--- config.mk ---
export PLATFORM = ihp-sg13g2
export DESIGN_NAME = bch_encoder_p_flat
export DESIGN_NICKNAME = d
export VERILOG_FILES = /design/src/rtl/bch_encoder_p_if.sv /design/src/rtl/bch_encoder_p.sv /design/src/flat_wrapper.sv
export SDC_FILE = /design/constraint.sdc
export NUM_CORES = 1
export LEC_CHECK = 0
export ABC_CLOCK_PERIOD_IN_PS = 1300
export BUFFER_PORTS_ARGS = -buffer_cell sg13g2_buf_4
export CORE_MARGIN = 22
export CORE_UTILIZATION = 57
export CTS_CLUSTER_SIZE = 4
export DETAILED_ROUTE_END_ITERATION = 8
export PLACE_DENSITY_LB_ADDON = 0.3
export RECOVER_POWER = 50
export SYNTH_ARGS = -nofsm -noshare
export SYNTH_HDL_FRONTEND = slang
export SYNTH_SLANG_ARGS = --single-unit
export TNS_END_PERCENT = 30
--- constraint.sdc ---
create_clock -name clk -period 1.3 [get_ports clk]
set_input_delay 0.065 -clock clk [delete_from_list [all_inputs] [get_ports clk]]
set_output_delay 0.065 -clock clk [all_outputs]
set_load 0.005 [all_outputs]
--- src/rtl/bch_encoder_p_if.sv ---
// Handshake bundle between a payload source/codeword sink and the BCH encoder.
// The encoder attaches through the slave modport; the environment uses master.
interface bch_encoder_p_if #(
   parameter int N     = 63,
   parameter int MSG_W = 32
);
   logic             flush;
   logic [MSG_W-1:0] msg;
   logic             msg_valid;
   logic             msg_ready;
   logic [N-1:0]     cw;
   logic             cw_valid;
   logic             cw_ready;
   logic             busy;

   modport master (
      output flush, msg, msg_valid, cw_ready,
      input  msg_ready, cw, cw_valid, busy
   );

   modport slave (
      input  flush, msg, msg_valid, cw_ready,
      output msg_ready, cw, cw_valid, busy
   );
endinterface

--- src/rtl/bch_encoder_p.sv ---
// Parametrised systematic cyclic/BCH encoder: pads the payload to K bits, shifts it
// MSB-first through a P-bit division LFSR and presents {message, parity} with valid/ready.
module bch_encoder_p #(
   parameter int N     = 63,
   parameter int K     = 56,
   parameter int MSG_W = 32,
   parameter logic [((K > MSG_W) ? (K - MSG_W) : 1) - 1:0] PAD_VAL = 24'h555555,
   parameter logic [N-K:0] GEN_POLY = 8'hC5
) (
   input logic             clk,
   input logic             rst_n,
   bch_encoder_p_if.slave  io
);
   localparam int P     = N - K;
   localparam int CNT_W = $clog2(K + 1);
   // When MSG_W == K the shift pushes the pad completely out, leaving no pad bits.
   localparam logic [K-1:0] PAD_EXT = K'(PAD_VAL) << MSG_W;

   generate
      if (N <= K) begin : g_bad_nk
         $error("bch_encoder_p: N must be greater than K");
      end
      if ((MSG_W < 1) || (MSG_W > K)) begin : g_bad_msg_w
         $error("bch_encoder_p: MSG_W must be in 1..K");
      end
      if ((GEN_POLY[P] != 1'b1) || (GEN_POLY[0] != 1'b1)) begin : g_bad_poly
         $error("bch_encoder_p: GEN_POLY needs x^P and x^0 terms");
      end
   endgenerate

   typedef enum logic [1:0] {
      IDLE  = 2'd0,
      SHIFT = 2'd1,
      OUT   = 2'd2
   } state_t;

   state_t           state_r;
   logic [P-1:0]     parity_r;
   logic [K-1:0]     shift_r;
   logic [K-1:0]     hold_r;
   logic [CNT_W-1:0] cnt_r;
   logic [N-1:0]     cw_r;
   logic [P-1:0]     parity_next_s;

   function automatic logic [P-1:0] parity_step(input logic [P-1:0] par, input logic din);
      logic fb;
      fb = par[P-1] ^ din;
      parity_step = (par << 1) ^ (fb ? GEN_POLY[P-1:0] : {P{1'b0}});
   endfunction

   // Next LFSR remainder for the message bit currently at the top of the shift register
   always_comb begin
      parity_next_s = parity_step(parity_r, shift_r[K-1]);
   end

   // Handshake FSM, message/parity datapath and registered codeword
   always_ff @(posedge clk) begin
      if (!rst_n) begin
         state_r  <= IDLE;
         parity_r <= '0;
         shift_r  <= '0;
         hold_r   <= '0;
         cnt_r    <= '0;
         cw_r     <= '0;
      end else if (io.flush) begin
         state_r  <= IDLE;
         parity_r <= '0;
         cnt_r    <= '0;
         cw_r     <= '0;
      end else begin
         case (state_r)
            IDLE: begin
               if (io.msg_valid) begin
                  shift_r  <= PAD_EXT | K'(io.msg);
                  hold_r   <= PAD_EXT | K'(io.msg);
                  parity_r <= '0;
                  cnt_r    <= CNT_W'(K);
                  state_r  <= SHIFT;
               end
            end
            SHIFT: begin
               parity_r <= parity_next_s;
               shift_r  <= shift_r << 1;
               cnt_r    <= cnt_r - CNT_W'(1);
               // Last message bit: the codeword register is loaded with the final remainder
               if (cnt_r == CNT_W'(1)) begin
                  cw_r    <= {hold_r, parity_next_s};
                  state_r <= OUT;
               end
            end
            OUT: begin
               if (io.cw_ready) begin
                  cw_r    <= '0;
                  state_r <= IDLE;
               end
            end
            default: begin
               state_r <= IDLE;
               cw_r    <= '0;
            end
         endcase
      end
   end

   assign io.msg_ready = (state_r == IDLE);
   assign io.cw_valid  = (state_r == OUT);
   assign io.busy      = (state_r == SHIFT) || (state_r == OUT);
   assign io.cw        = cw_r;

endmodule

--- src/flat_wrapper.sv ---
// flat-port wrapper written by rule: the top's interface ports become plain ports
module bch_encoder_p_flat 
#(
   parameter int N     = 63,
   parameter int K     = 56,
   parameter int MSG_W = 32,
   parameter logic [((K > MSG_W) ? (K - MSG_W) : 1) - 1:0] PAD_VAL = 24'h555555,
   parameter logic [N-K:0] GEN_POLY = 8'hC5
)
  (clk, rst_n, io_flush, io_msg, io_msg_valid, io_cw_ready, io_msg_ready, io_cw, io_cw_valid, io_busy);
  bch_encoder_p_if #(.N(N), .MSG_W(MSG_W)) io_i ();
  input logic clk;
  input logic rst_n;
  input wire logic [$bits(io_i.flush)-1:0] io_flush;
  input wire logic [$bits(io_i.msg)-1:0] io_msg;
  input wire logic [$bits(io_i.msg_valid)-1:0] io_msg_valid;
  input wire logic [$bits(io_i.cw_ready)-1:0] io_cw_ready;
  output wire logic [$bits(io_i.msg_ready)-1:0] io_msg_ready;
  output wire logic [$bits(io_i.cw)-1:0] io_cw;
  output wire logic [$bits(io_i.cw_valid)-1:0] io_cw_valid;
  output wire logic [$bits(io_i.busy)-1:0] io_busy;
  assign io_i.flush = io_flush;
  assign io_i.msg = io_msg;
  assign io_i.msg_valid = io_msg_valid;
  assign io_i.cw_ready = io_cw_ready;
  assign io_msg_ready = io_i.msg_ready;
  assign io_cw = io_i.cw;
  assign io_cw_valid = io_i.cw_valid;
  assign io_busy = io_i.busy;
  bch_encoder_p #(.N(N), .K(K), .MSG_W(MSG_W), .PAD_VAL(PAD_VAL), .GEN_POLY(GEN_POLY)) u_core (.clk(clk), .rst_n(rst_n), .io(io_i));
endmodule
==> run_summary.xml, run 1 <==
<?xml version="1.0" encoding="UTF-8"?>
<metrics>
  <group name="synthesis">
    <metric name="synth_area" unit="mm^2">0.0122</metric>
    <metric name="yosysSeqAreaShare" unit="%">58.0</metric>
    <metric name="synth_top_area_cell" unit="">sg13g2_dfrbpq_1</metric>
    <metric name="synth.yosys.warnings" unit="">1</metric>
    <metric name="ys_seq_elements" unit="">144</metric>
    <metric name="yosys.cell_types.count" unit="">34</metric>
    <metric name="synth_largest_type_area_fraction" unit="%">58.0</metric>
    <metric name="synth_area_leaders" unit="">sg13g2_dfrbpq_1, sg13g2_mux2_1, sg13g2_nor2_1</metric>
    <metric name="syn_inst" unit="">675</metric>
    <metric name="post_synth.cell_area_avg" unit="um^2">18.0</metric>
  </group>
  <group name="final_layout">
    <metric name="fill_cells" unit="">753</metric>
    <metric name="ff_latch_area" unit="mm^2">0.00706</metric>
    <metric name="multi_input_area" unit="mm^2">0.00414</metric>
    <metric name="drive_above_1_share" unit="%">12.0</metric>
    <metric name="num-nets-final" unit="">1047</metric>
    <metric name="antennaDiodeCount" unit="">0</metric>
    <metric name="syn2layout_area_growth" unit="%">38.0</metric>
  </group>
  <group name="critical_path">
    <metric name="critPathLaunchType" unit="">flip-flop</metric>
    <metric name="slowest_stage" unit="">sg13g2_dfrbpq_1</metric>
    <metric name="critPathArrivalTime" unit="ns">1.44</metric>
    <metric name="path_delay_family" unit="">simple AND/OR/NAND/NOR gates</metric>
    <metric name="max_stage_delay" unit="ns">0.20</metric>
    <metric name="worstSetupEndpointType" unit="">flip-flop</metric>
    <metric name="crit_chain" unit="">or3_2 &gt; nor4_2 &gt; buf_8 &gt; buf_1 &gt; nand3_1 &gt; o21ai_1</metric>
    <metric name="worstPathRequired" unit="ns">1.52</metric>
    <metric name="critical_path_class" unit="">reg2reg</metric>
    <metric name="max_fo_critical_path" unit="">7</metric>
    <metric name="timing.critical_path.buf_inv" unit="">2</metric>
  </group>
  <group name="sta">
    <metric name="setup_viol" unit="">0</metric>
    <metric name="setup_total_negative_slack" unit="ns">0</metric>
    <metric name="number_of_max_fanout_violations_in_the_final_report" unit="">1</metric>
    <metric name="finalMaxSlewViolations" unit="">0</metric>
    <metric name="skew" unit="ns">0.00697</metric>
    <metric name="timing.final.crit_share" unit="%">93.9</metric>
    <metric name="rsz0062_at_grt" unit="">false</metric>
    <metric name="period_needed" unit="ns">1.22</metric>
    <metric name="slew_headroom" unit="%">89.9</metric>
    <metric name="clock.fmax" unit="MHz">819</metric>
    <metric name="fin_ws" unit="ns">0.0793</metric>
    <metric name="finalHoldViolCount" unit="">0</metric>
    <metric name="worst_pin_slew" unit="ns">0.254</metric>
  </group>
  <group name="floorplanning">
    <metric name="design.core.area" unit="mm^2">0.0210</metric>
    <metric name="num_tap_cells" unit="">0</metric>
    <metric name="die_footprint" unit="mm^2">0.0361</metric>
    <metric name="die_h" unit="um">190</metric>
    <metric name="die_x" unit="um">190</metric>
    <metric name="floorplan.rows" unit="">38</metric>
    <metric name="initial_utilization" unit="%">58.0</metric>
    <metric name="ioPinCount" unit="">103</metric>
  </group>
  <group name="clock_tree">
    <metric name="tritoncts_num_sinks" unit="">144</metric>
    <metric name="h_tree_level_count" unit="">5</metric>
    <metric name="clk_transition_reported_paths" unit="ns">0.03</metric>
    <metric name="cts_made_buffers" unit="">49</metric>
    <metric name="clock-root-buffer" unit="">sg13g2_buf_8</metric>
    <metric name="tritoncts" unit="">built</metric>
    <metric name="insertion_delay_to_the_later_sink_of_the_worst_skew_pair" unit="ns">0.37</metric>
    <metric name="clk_path_buf_depth" unit="">3</metric>
  </group>
  <group name="flow_run">
    <metric name="max-cap-violations" unit="">0</metric>
  </group>
  <group name="detailed_routing">
    <metric name="average_routed_wire_per_standard_cell" unit="um">24.4</metric>
    <metric name="avgViaCountPerCell" unit="">5.39</metric>
    <metric name="antenna_left" unit="">0</metric>
    <metric name="dr_wl_metal4" unit="um">906</metric>
    <metric name="finalWirelength" unit="mm">24.9</metric>
    <metric name="number_of_iterations_in_the_first_detailed_routing_pass" unit="">5</metric>
    <metric name="remaining_drcs" unit="">0</metric>
    <metric name="dr.first_iter.drc_count" unit="">342</metric>
    <metric name="metal3_length" unit="mm">9.52</metric>
    <metric name="detail_route.wirelength.metal2" unit="mm">14.5</metric>
    <metric name="vias" unit="">5521</metric>
  </group>
  <group name="power">
    <metric name="power.density_cell_area" unit="mW/mm^2">729</metric>
    <metric name="power_leakage" unit="nW">404</metric>
    <metric name="power_frac_clock" unit="%">43.2</metric>
    <metric name="internal_power" unit="mW">10.2</metric>
    <metric name="comb_power_share" unit="%">5.6</metric>
    <metric name="net-switching-power" unit="mW">2.01</metric>
    <metric name="power.switching_fraction" unit="%">16.4</metric>
    <metric name="irDropWorstVdd" unit="mV">7.83</metric>
    <metric name="p_seq_share" unit="%">51.2</metric>
  </group>
  <group name="global_routing">
    <metric name="wire_length_of_the_first_global_routing_pass" unit="mm">38.8</metric>
    <metric name="grt_remaining_overflow" unit="">0</metric>
    <metric name="gr-usage-metal4" unit="%">0.274</metric>
    <metric name="grt_start_max_net_pins" unit="">17</metric>
    <metric name="grt.total_usage" unit="%">9.41</metric>
    <metric name="grt.metal2_usage" unit="%">25.8</metric>
    <metric name="grt_antenna_before_repair" unit="">0</metric>
    <metric name="grtUsagemetal3" unit="%">13.1</metric>
    <metric name="grt_busiest_layer" unit="">Metal2</metric>
    <metric name="first_global_vias" unit="">5674</metric>
  </group>
  <group name="place">
    <metric name="count_of_port_buffers_added_during_placement" unit="">90</metric>
    <metric name="dp_hpwl" unit="mm">17.3</metric>
    <metric name="pre_cts_ws" unit="ns">0.0800</metric>
    <metric name="gpl.final_weighted_congestion" unit="">0.536</metric>
  </group>
  <group name="outcome">
    <metric name="failing_checks" unit="">max-fanout violations</metric>
    <metric name="outcome" unit="">finished, violations left</metric>
  </group>
  <group name="worst_hold_path">
    <metric name="min_path_type" unit="">in2reg</metric>
  </group>
</metrics>
worst min-delay path, stage by stage:
cell	delay [ns]
sg13g2_dlygate4sd3_1	0.37
sg13g2_buf_4	0.08
sg13g2_a22oi_1	0.06
sg13g2_nor2_1	0.04
power groups by stage:
stage	clock network (mW)	logic, mW	registers (mW)
3_5_place_dp	0	0.581	6.30
2_1_floorplan	0	0.411	6.28
6_report	5.29	0.686	6.26
3_3_place_gp	0	0.561	6.30
4_1_cts	5.31	0.658	6.26
5_1_grt	5.55	0.746	6.27
cell usage after synthesis (all sizes together):
cell type  number
a22oi          11
nand3          40
nor3           58
or4             1
nand3b          1
nor2           96
a21o            1
inv            54
a21oi           9
tielo           1
or2             4
nand4           1
o21ai          52
or3             2
tiehi           1
nand2          11
nand2b          5
xor2            2
nor2b           6
mux2           63
xnor2           4
dfrbpq        144
and2           33
nor4            3
buf            72
kinds of logic after synthesis:
| kind of cell | after synthesis | synth area share, % |
|---|---|---|
| AO/OA/AOI/OAI | 73 | 5.68 |
| XOR/XNOR | 6 | 0.716 |
| buffers and inverters | 126 | 7.82 |
| flip-flops | 144 | 58.0 |
| multiplexers | 63 | 9.40 |
| other | 2 | 0.119 |
| AND/OR/NAND/NOR | 261 | 18.2 |
registers in the layout, indices dropped and copies added, names as in the netlist:
name,cells
u_core.cnt_r,6
u_core.hold_r,33
u_core.io.cw,40
u_core.parity_r,7
u_core.shift_r,56
u_core.state_r,2
through the flow:
step,hold slack [ns],power [mW],cell area (um^2),util [%],cells
detailed placement,0.274,6.89,14600,69.5,920
floorplan,0.179,6.69,13300,-,829
global route,0.273,12.6,16800,80.1,1024
global placement,0.267,6.86,14600,69.5,920
CTS,0.278,12.2,16700,79.9,1021
finish,0.287,12.2,16800,80.1,1024
cells in the final DEF (no fill, tap or decap), types with 12 or more instances in the layout:
master	instances
sg13g2_tiehi	144
sg13g2_dfrbpq_1	142
sg13g2_nor2_1	96
sg13g2_inv_1	70
sg13g2_mux2_1	63
sg13g2_nor3_1	58
sg13g2_o21ai_1	52
sg13g2_dlygate4sd2_1	51
sg13g2_buf_1	46
sg13g2_nand3_1	40
sg13g2_buf_4	39
sg13g2_buf_8	37
sg13g2_dlygate4sd3_1	36
sg13g2_and2_1	33
sg13g2_buf_2	24
sg13g2_buf_16	16
sg13g2_tielo	12
final timing paths:
check / start / to / slack [ns] / cells after the start
hold / removal: io_msg[0] / u_core.shift_r[0] / 0.29 / 4
hold reg to reg: u_core.shift_r[40] / u_core.shift_r[41] / 0.29 / 2
setup reg to reg: u_core.cnt_r[2] / u_core.io.cw[12] / 0.08 / 6
setup / recovery: u_core.cnt_r[2] / u_core.io.cw[12] / 0.08 / 6
what timing repair did:
item,4_1_cts,5_1_grt
hold endpoints to repair,61,0
hold buffers,36,0
gates resized for setup,0,9
setup buffers,0,3
endpoints found under the setup margin,0,35
cell type report:
| type | count | area share [%] |
|---|---|---|
| Clock buffer | 49 | 8.96 |
| Clock inverter | 16 | 0.519 |
| Inverter | 54 | 1.75 |
| Multi-Input combinational cell | 403 | 24.7 |
| Sequential cell | 144 | 42.1 |
| Tie cell | 156 | 6.75 |
| Timing Repair Buffer | 202 | 15.3 |
metal layers:
metal | up-vias | part of all wire [%]
Metal1 | 2843 | -
Metal2 | 2518 | 58
Metal3 | 156 | 38
Metal4 | 4 | 3.6
Metal5 | - | 0.028
Power figures use the tool's default switching activity.
==> run 2, diff against run 1 <==
--- a/config.mk
+++ b/config.mk
@@ -5,6 +5,7 @@
 export SDC_FILE = /design/constraint.sdc
 export NUM_CORES = 1
 export LEC_CHECK = 0
+export ABC_AREA = 1
 export ABC_CLOCK_PERIOD_IN_PS = 1300
 export BUFFER_PORTS_ARGS = -buffer_cell sg13g2_buf_4
 export CORE_MARGIN = 22
==> run 2 against run 1 <==
The run still ends with max-fanout violations unresolved. Clock power increased by 0.9%. Area after synthesis is 0.76% lower. Non-clock buffer count up 22. Combinational power is 3% lower. Fmax fell by 0.46%. Sequential power barely moved. Routed wire length increased by 7.8%. Critical path depth rose by 1. Critical path type is now reg2out.
==> run_summary.xml, run 2 <==
<?xml version="1.0" encoding="UTF-8"?>
<metrics>
  <group name="sta">
    <metric name="slew_headroom" unit="%">90.5</metric>
    <metric name="skew" unit="ns">0.00679</metric>
    <metric name="hold-worst-slack" unit="ns">0.0221</metric>
    <metric name="setup_total_negative_slack" unit="ns">0</metric>
    <metric name="number_of_max_fanout_violations_in_the_final_report" unit="">1</metric>
    <metric name="clock.fmax" unit="MHz">815</metric>
    <metric name="setup_viol" unit="">0</metric>
    <metric name="period_needed" unit="ns">1.23</metric>
    <metric name="finalHoldViolCount" unit="">0</metric>
    <metric name="timing.final.crit_share" unit="%">94.3</metric>
    <metric name="finalMaxSlewViolations" unit="">0</metric>
    <metric name="worst_pin_slew" unit="ns">0.238</metric>
  </group>
  <group name="power">
    <metric name="power.density_cell_area" unit="mW/mm^2">732</metric>
    <metric name="total_power" unit="mW">12.3</metric>
    <metric name="power_leakage" unit="nW">390</metric>
    <metric name="irDropWorstVdd" unit="mV">17.5</metric>
  </group>
  <group name="global_routing">
    <metric name="grt_remaining_overflow" unit="">0</metric>
    <metric name="wire_length_of_the_first_global_routing_pass" unit="mm">40.7</metric>
    <metric name="grt_start_max_net_pins" unit="">17</metric>
    <metric name="grt.total_usage" unit="%">9.92</metric>
    <metric name="first_global_vias" unit="">6109</metric>
    <metric name="grt_antenna_before_repair" unit="">0</metric>
  </group>
  <group name="detailed_routing">
    <metric name="number_of_iterations_in_the_first_detailed_routing_pass" unit="">4</metric>
    <metric name="vias" unit="">6099</metric>
    <metric name="average_routed_wire_per_standard_cell" unit="um">24.5</metric>
    <metric name="finalWirelength" unit="mm">26.9</metric>
    <metric name="avgViaCountPerCell" unit="">5.55</metric>
    <metric name="antenna_left" unit="">0</metric>
    <metric name="dr.first_iter.drc_count" unit="">439</metric>
    <metric name="remaining_drcs" unit="">0</metric>
  </group>
  <group name="final_layout">
    <metric name="largest_register_ff_count" unit="">56</metric>
    <metric name="layout_commonest_cell" unit="">sg13g2_a21oi_1</metric>
    <metric name="top_register" unit="">u_core.shift_r</metric>
    <metric name="num-nets-final" unit="">1122</metric>
    <metric name="design_area" unit="mm^2">0.0168</metric>
    <metric name="antennaDiodeCount" unit="">0</metric>
    <metric name="layout.cells.most_common_list" unit="">sg13g2_a21oi_1, sg13g2_dfrbpq_1, sg13g2_tiehi, sg13g2_o21ai_1, sg13g2_nand2_1</metric>
    <metric name="syn2layout_area_growth" unit="%">39.3</metric>
    <metric name="drive_above_1_share" unit="%">11.7</metric>
    <metric name="fill_cells" unit="">750</metric>
  </group>
  <group name="synthesis">
    <metric name="synth_area" unit="mm^2">0.0121</metric>
    <metric name="ys_seq_elements" unit="">144</metric>
    <metric name="synth_top_area_cell" unit="">sg13g2_dfrbpq_1</metric>
    <metric name="syn_inst" unit="">736</metric>
    <metric name="synth_largest_type_area_fraction" unit="%">58.5</metric>
    <metric name="yosysSeqAreaShare" unit="%">58.5</metric>
    <metric name="synth_top_cells_by_count" unit="">sg13g2_a21oi_1, sg13g2_dfrbpq_1, sg13g2_o21ai_1, sg13g2_nand2_1, sg13g2_nand3_1</metric>
    <metric name="yosys.cell_types.count" unit="">20</metric>
    <metric name="synth.yosys.warnings" unit="">1</metric>
    <metric name="synth_top_flop_cell" unit="">sg13g2_dfrbpq_1</metric>
    <metric name="post-synth-top-count-cell" unit="">sg13g2_a21oi_1</metric>
    <metric name="synth_area_leaders" unit="">sg13g2_dfrbpq_1, sg13g2_a21oi_1, sg13g2_o21ai_1</metric>
    <metric name="post_synth.cell_area_avg" unit="um^2">16.4</metric>
  </group>
  <group name="critical_path">
    <metric name="critical_path_class" unit="">reg2out</metric>
    <metric name="critPathArrivalTime" unit="ns">1.16</metric>
    <metric name="worstPathRequired" unit="ns">1.24</metric>
    <metric name="max_fo_critical_path" unit="">7</metric>
    <metric name="worstSetupEndpointType" unit="">output pin</metric>
    <metric name="critPathLaunchType" unit="">flip-flop</metric>
  </group>
  <group name="clock_tree">
    <metric name="clk_path_buf_depth" unit="">3</metric>
    <metric name="tritoncts_num_sinks" unit="">144</metric>
    <metric name="insertion_delay_to_the_later_sink_of_the_worst_skew_pair" unit="ns">0.37</metric>
    <metric name="clk_transition_reported_paths" unit="ns">0.03</metric>
    <metric name="tritoncts" unit="">built</metric>
    <metric name="cts_made_buffers" unit="">49</metric>
    <metric name="h_tree_level_count" unit="">5</metric>
    <metric name="clock-root-buffer" unit="">sg13g2_buf_8</metric>
  </group>
  <group name="floorplanning">
    <metric name="design.core.area" unit="mm^2">0.0208</metric>
    <metric name="die_footprint" unit="mm^2">0.0359</metric>
    <metric name="die_x" unit="um">190</metric>
    <metric name="num_tap_cells" unit="">0</metric>
    <metric name="floorplan.rows" unit="">38</metric>
    <metric name="initial_utilization" unit="%">58.0</metric>
    <metric name="ioPinCount" unit="">103</metric>
    <metric name="die_h" unit="um">190</metric>
  </group>
  <group name="place">
    <metric name="gpl.final_weighted_congestion" unit="">0.563</metric>
    <metric name="detailed_place.area" unit="mm^2">0.0146</metric>
    <metric name="count_of_port_buffers_added_during_placement" unit="">90</metric>
    <metric name="dp_hpwl" unit="mm">18.0</metric>
  </group>
  <group name="outcome">
    <metric name="failing_checks" unit="">max-fanout violations</metric>
    <metric name="outcome" unit="">finished, violations left</metric>
  </group>
  <group name="worst_hold_path">
    <metric name="min_path_type" unit="">in2reg</metric>
  </group>
  <group name="flow_run">
    <metric name="max-cap-violations" unit="">0</metric>
  </group>
</metrics>
[run 2: cell types whose count changed in the layout (fill, tap and decap cells not counted), sizes merged, moves of 18 or more]
cell / change
nor3: -46
and2: -33
a21oi: +144
o21ai: +35
nor2: -69
mux2: -63
nand3: +18
nor2b: +29
buf: +33
nand2: +70
[run 2: worst paths after layout]
| check | startpoint | to | slack [ns] | cells after the start |
|---|---|---|---|---|
| hold / removal | io_flush | u_core.io.cw[7] | 0.02 | 4 |
| setup / recovery | u_core.state_r[0] | io_busy | 0.07 | 7 |
| hold reg to reg | u_core.hold_r[24] | u_core.hold_r[24] | 0.29 | 2 |
| setup reg to reg | u_core.state_r[0] | u_core.io.cw[31] | 0.11 | 9 |
[run 2: kinds of logic (layout without fill, tap and decap cells)]
group	after synthesis	count (layout)	synth area share, %
AOI/OAI and AO/OA	241	241	18.1
and+or+nand+nor	220	220	15.0
DFF	144	144	58.5
buffers and inverters	129	338	8.25
other	2	156	0.120
[run 2: power breakdown]
| group | total, mW | internal [mW] | switching (mW) |
|---|---|---|---|
| clock network | 5.34 | 3.68 | 1.66 |
| logic | 0.668 | 0.276 | 0.392 |
| registers | 6.29 | 6.22 | 0.0712 |
| total | 12.3 | 10.2 | 2.12 |
[run 2: layer usage]
layer   vias up  wire length (um)  GRT usage [%]  part of all wire [%]
Metal1     3118                 -              -                     -
Metal2     2759             14000           25.2                    52
Metal3      218             11300           15.1                    42
Metal4        4              1520          0.499                   5.6
Metal5        -                18              0                 0.067
[run 2: cell type report]
class	instances	area, um^2	share of cell area [%]
clock buffer	49	1500	8.94
tie	156	1130	6.73
timing repair buffer	224	2760	16.4
inverter	49	270	1.61
clock inverter	16	87.1	0.518
sequential	144	7050	42.0
multi-input combinational	461	4010	23.8
[run 2: per-stage QoR]
stage	std cells	util [%]	worst slack, ns
floorplan	890	-	0.362
global placement	995	70.0	0.129
detailed placement	995	70.0	0.0848
CTS	1095	80.5	0.00289
global route	1099	80.8	-0.0230
finish	1099	80.8	0.0736
[run 2: worst max-delay path, cell delays in order (launching register included)]
cell             delay (ns)
sg13g2_dfrbpq_1        0.21
sg13g2_inv_1           0.08
sg13g2_nor2_2          0.11
sg13g2_buf_8           0.11
sg13g2_inv_1           0.05
sg13g2_buf_4           0.10
sg13g2_nand2b_1        0.05
sg13g2_buf_4           0.09
[run 2: timing repair]
action / in CTS / in global routing
hold endpoints to repair: 69 / 0
setup buffers: 0 / 4
hold buffers: 35 / 0
endpoints found under the setup margin: 1 / 27
gates resized for setup: 4 / 3
pin swaps: 0 / 2
==> run 3, diff against run 2 <==
--- a/config.mk
+++ b/config.mk
@@ -12,7 +12,7 @@
 export CORE_UTILIZATION = 57
 export CTS_CLUSTER_SIZE = 4
 export DETAILED_ROUTE_END_ITERATION = 8
-export PLACE_DENSITY_LB_ADDON = 0.3
+export PLACE_DENSITY = 0.9
 export RECOVER_POWER = 50
 export SYNTH_ARGS = -nofsm -noshare
 export SYNTH_HDL_FRONTEND = slang
==> run 3 against run 2 <==
The run ends with max-fanout violations, negative setup slack unresolved. Largest cell class unchanged. Global-route usage up 2.2 points. Flip-flop and latch count unchanged. Critical endpoint is now u_core.shift_r[9]. Sequential power is essentially flat. Critical path type is now reg2reg. Clock power is 2% higher.
==> run_summary.xml, run 3 (synthesis gave the netlist of run 2 again) <==
<?xml version="1.0" encoding="UTF-8"?>
<metrics>
  <group name="outcome">
    <metric name="outcome" unit="">finished, violations left</metric>
    <metric name="failing_checks" unit="">max-fanout violations, negative setup slack</metric>
  </group>
  <group name="sta">
    <metric name="hold-worst-slack" unit="ns">0.268</metric>
    <metric name="clock.fmax" unit="MHz">765</metric>
    <metric name="setup_viol" unit="">3</metric>
    <metric name="worst_pin_slew" unit="ns">0.268</metric>
    <metric name="skew" unit="ns">0.00936</metric>
    <metric name="timing.final.crit_share" unit="%">101</metric>
    <metric name="slew_headroom" unit="%">89.3</metric>
    <metric name="fin_ws" unit="ns">-0.00765</metric>
    <metric name="finalMaxSlewViolations" unit="">0</metric>
    <metric name="number_of_max_fanout_violations_in_the_final_report" unit="">1</metric>
    <metric name="finalHoldViolCount" unit="">0</metric>
    <metric name="setup_total_negative_slack" unit="ns">-0.0169</metric>
    <metric name="period_needed" unit="ns">1.31</metric>
  </group>
  <group name="detailed_routing">
    <metric name="antenna_left" unit="">0</metric>
    <metric name="number_of_iterations_in_the_first_detailed_routing_pass" unit="">4</metric>
    <metric name="finalWirelength" unit="mm">35.5</metric>
    <metric name="remaining_drcs" unit="">0</metric>
    <metric name="avgViaCountPerCell" unit="">6.48</metric>
    <metric name="dr.first_iter.drc_count" unit="">689</metric>
    <metric name="vias" unit="">7224</metric>
    <metric name="average_routed_wire_per_standard_cell" unit="um">31.9</metric>
  </group>
  <group name="global_routing">
    <metric name="grt_start_max_net_pins" unit="">17</metric>
    <metric name="wire_length_of_the_first_global_routing_pass" unit="mm">49.2</metric>
    <metric name="first_global_vias" unit="">6760</metric>
    <metric name="grt.total_usage" unit="%">12.1</metric>
    <metric name="grt_antenna_before_repair" unit="">0</metric>
    <metric name="grt_remaining_overflow" unit="">0</metric>
  </group>
  <group name="power">
    <metric name="p_seq_share" unit="%">50.4</metric>
    <metric name="net-switching-power" unit="mW">2.32</metric>
    <metric name="power_frac_clock" unit="%">43.5</metric>
    <metric name="internal_power" unit="mW">10.2</metric>
    <metric name="power_leakage" unit="nW">403</metric>
    <metric name="power.density_cell_area" unit="mW/mm^2">737</metric>
    <metric name="power.switching_fraction" unit="%">18.5</metric>
    <metric name="total_power" unit="mW">12.5</metric>
    <metric name="comb_power_share" unit="%">6.1</metric>
    <metric name="irDropWorstVdd" unit="mV">6.60</metric>
  </group>
  <group name="place">
    <metric name="detailed_place.area" unit="mm^2">0.0146</metric>
    <metric name="dp.cells" unit="">1001</metric>
    <metric name="pre_cts_ws" unit="ns">-0.00993</metric>
    <metric name="dp_hpwl" unit="mm">18.0</metric>
    <metric name="gpl.final_weighted_congestion" unit="">0.555</metric>
    <metric name="count_of_port_buffers_added_during_placement" unit="">90</metric>
  </group>
  <group name="critical_path">
    <metric name="worstRegToRegCells" unit="">8</metric>
    <metric name="ff2ff_setup_slack" unit="ns">-0.008</metric>
    <metric name="slowest_stage" unit="">sg13g2_dfrbpq_1</metric>
    <metric name="worstSetupEndpointType" unit="">flip-flop</metric>
    <metric name="max_stage_delay" unit="ns">0.23</metric>
    <metric name="crit_chain" unit="">inv_1 &gt; o21ai_1 &gt; nor2_2 &gt; buf_8 &gt; buf_2 &gt; buf_1 &gt; o21ai_1 &gt; a21oi_1</metric>
    <metric name="worstPathRequired" unit="ns">1.54</metric>
    <metric name="path_delay_family" unit="">buffers and inverters</metric>
    <metric name="critical_path_class" unit="">reg2reg</metric>
    <metric name="most_used_cell_along_the_critical_path" unit="">sg13g2_o21ai_1</metric>
    <metric name="rr_startpoint" unit="">u_core.state_r[1]</metric>
    <metric name="critPathLaunchType" unit="">flip-flop</metric>
    <metric name="critPathArrivalTime" unit="ns">1.55</metric>
    <metric name="timing.critical_path.buf_inv" unit="">4</metric>
    <metric name="worst_r2r_endpoint" unit="">u_core.shift_r[9]</metric>
    <metric name="max_fo_critical_path" unit="">7</metric>
  </group>
  <group name="final_layout">
    <metric name="antennaDiodeCount" unit="">0</metric>
    <metric name="layout_commonest_cell" unit="">sg13g2_a21oi_1</metric>
    <metric name="finish.cell_count_without_fillers" unit="">1114</metric>
    <metric name="utilization" unit="%">81.6</metric>
    <metric name="syn2layout_area_growth" unit="%">40.8</metric>
    <metric name="top_register" unit="">u_core.shift_r</metric>
    <metric name="layout.cells.most_common_list" unit="">sg13g2_a21oi_1, sg13g2_tiehi, sg13g2_dfrbpq_1, sg13g2_o21ai_1, sg13g2_buf_1</metric>
    <metric name="drive_above_1_share" unit="%">12.9</metric>
    <metric name="largest_register_ff_count" unit="">56</metric>
    <metric name="num-nets-final" unit="">1137</metric>
    <metric name="design_area" unit="mm^2">0.0170</metric>
  </group>
  <group name="floorplanning">
    <metric name="initial_utilization" unit="%">58.0</metric>
    <metric name="ioPinCount" unit="">103</metric>
    <metric name="design.core.area" unit="mm^2">0.0208</metric>
    <metric name="floorplan.rows" unit="">38</metric>
    <metric name="die_h" unit="um">190</metric>
    <metric name="die_footprint" unit="mm^2">0.0359</metric>
    <metric name="die_x" unit="um">190</metric>
    <metric name="num_tap_cells" unit="">0</metric>
  </group>
  <group name="worst_hold_path">
    <metric name="hold_depth" unit="">4</metric>
    <metric name="min_path_type" unit="">in2reg</metric>
    <metric name="hold_path_startpoint" unit="">rst_n</metric>
    <metric name="worst_hold_path.endpoint" unit="">u_core.shift_r[36]</metric>
  </group>
  <group name="clock_tree">
    <metric name="h_tree_level_count" unit="">5</metric>
    <metric name="insertion_delay_to_the_later_sink_of_the_worst_skew_pair" unit="ns">0.37</metric>
    <metric name="clk_transition_reported_paths" unit="ns">0.03</metric>
    <metric name="clk_path_buf_depth" unit="">3</metric>
    <metric name="cts_made_buffers" unit="">49</metric>
    <metric name="tritoncts" unit="">built</metric>
    <metric name="tritoncts_num_sinks" unit="">144</metric>
    <metric name="clock-root-buffer" unit="">sg13g2_buf_8</metric>
  </group>
  <group name="flow_run">
    <metric name="max-cap-violations" unit="">0</metric>
  </group>
</metrics>
[run 3: worst max path at each step]
stage / endpoint / from / cells after the start
after CTS: io_busy / u_core.state_r[0] / 7
after detailed placement: u_core.io.cw[8] / u_core.cnt_r[0] / 10
after floorplan: u_core.io.cw[59] / u_core.cnt_r[0] / 9
after global routing: u_core.shift_r[9] / u_core.state_r[1] / 8
final: u_core.shift_r[9] / u_core.state_r[1] / 8
after global placement: u_core.shift_r[28] / u_core.state_r[0] / 8
[run 3: area by class of cell]
class,instances,area [um^2]
Clock buffer,49,1500
Inverter,49,278
Clock inverter,16,87.1
Fill cell,628,3830
Tie cell,156,1130
Sequential cell,144,7060
Multi-Input combinational cell,461,4020
Timing Repair Buffer,239,2910
[run 3: what timing repair did]
item | in CTS | in global routing
hold endpoints to repair | 70 | 0
pin swaps | 1 | 6
resized for setup | 3 | 18
setup endpoints to repair | 13 | 76
hold buffers | 36 | 0
setup buffers | 3 | 9
[run 3: routing by layer]
metal / share of wire, % / routed length, um / vias up / track usage (%)
Metal5: 0.23 / 83 / - / 0
Metal4: 14 / 5060 / 18 / 1.94
Metal2: 46 / 16500 / 3385 / 31.4
Metal1: - / - / 3152 / -
Metal3: 39 / 13900 / 669 / 17.0
[run 3: power by group through the flow]
stage / logic (mW) / registers, mW / clock network (mW)
2_1_floorplan: 0.361 / 6.31 / 0
3_3_place_gp: 0.525 / 6.33 / 0
3_5_place_dp: 0.545 / 6.33 / 0
4_1_cts: 0.646 / 6.29 / 5.29
5_1_grt: 0.811 / 6.31 / 5.63
6_report: 0.758 / 6.31 / 5.45
[run 3: tightest hold or removal path: cells and delay by family]
family | cells | cell delay (ns)
buffers and inverters | 2 | 0.46
and+or+nand+nor | 1 | 0.03
AOI/OAI and AO/OA | 1 | 0.04
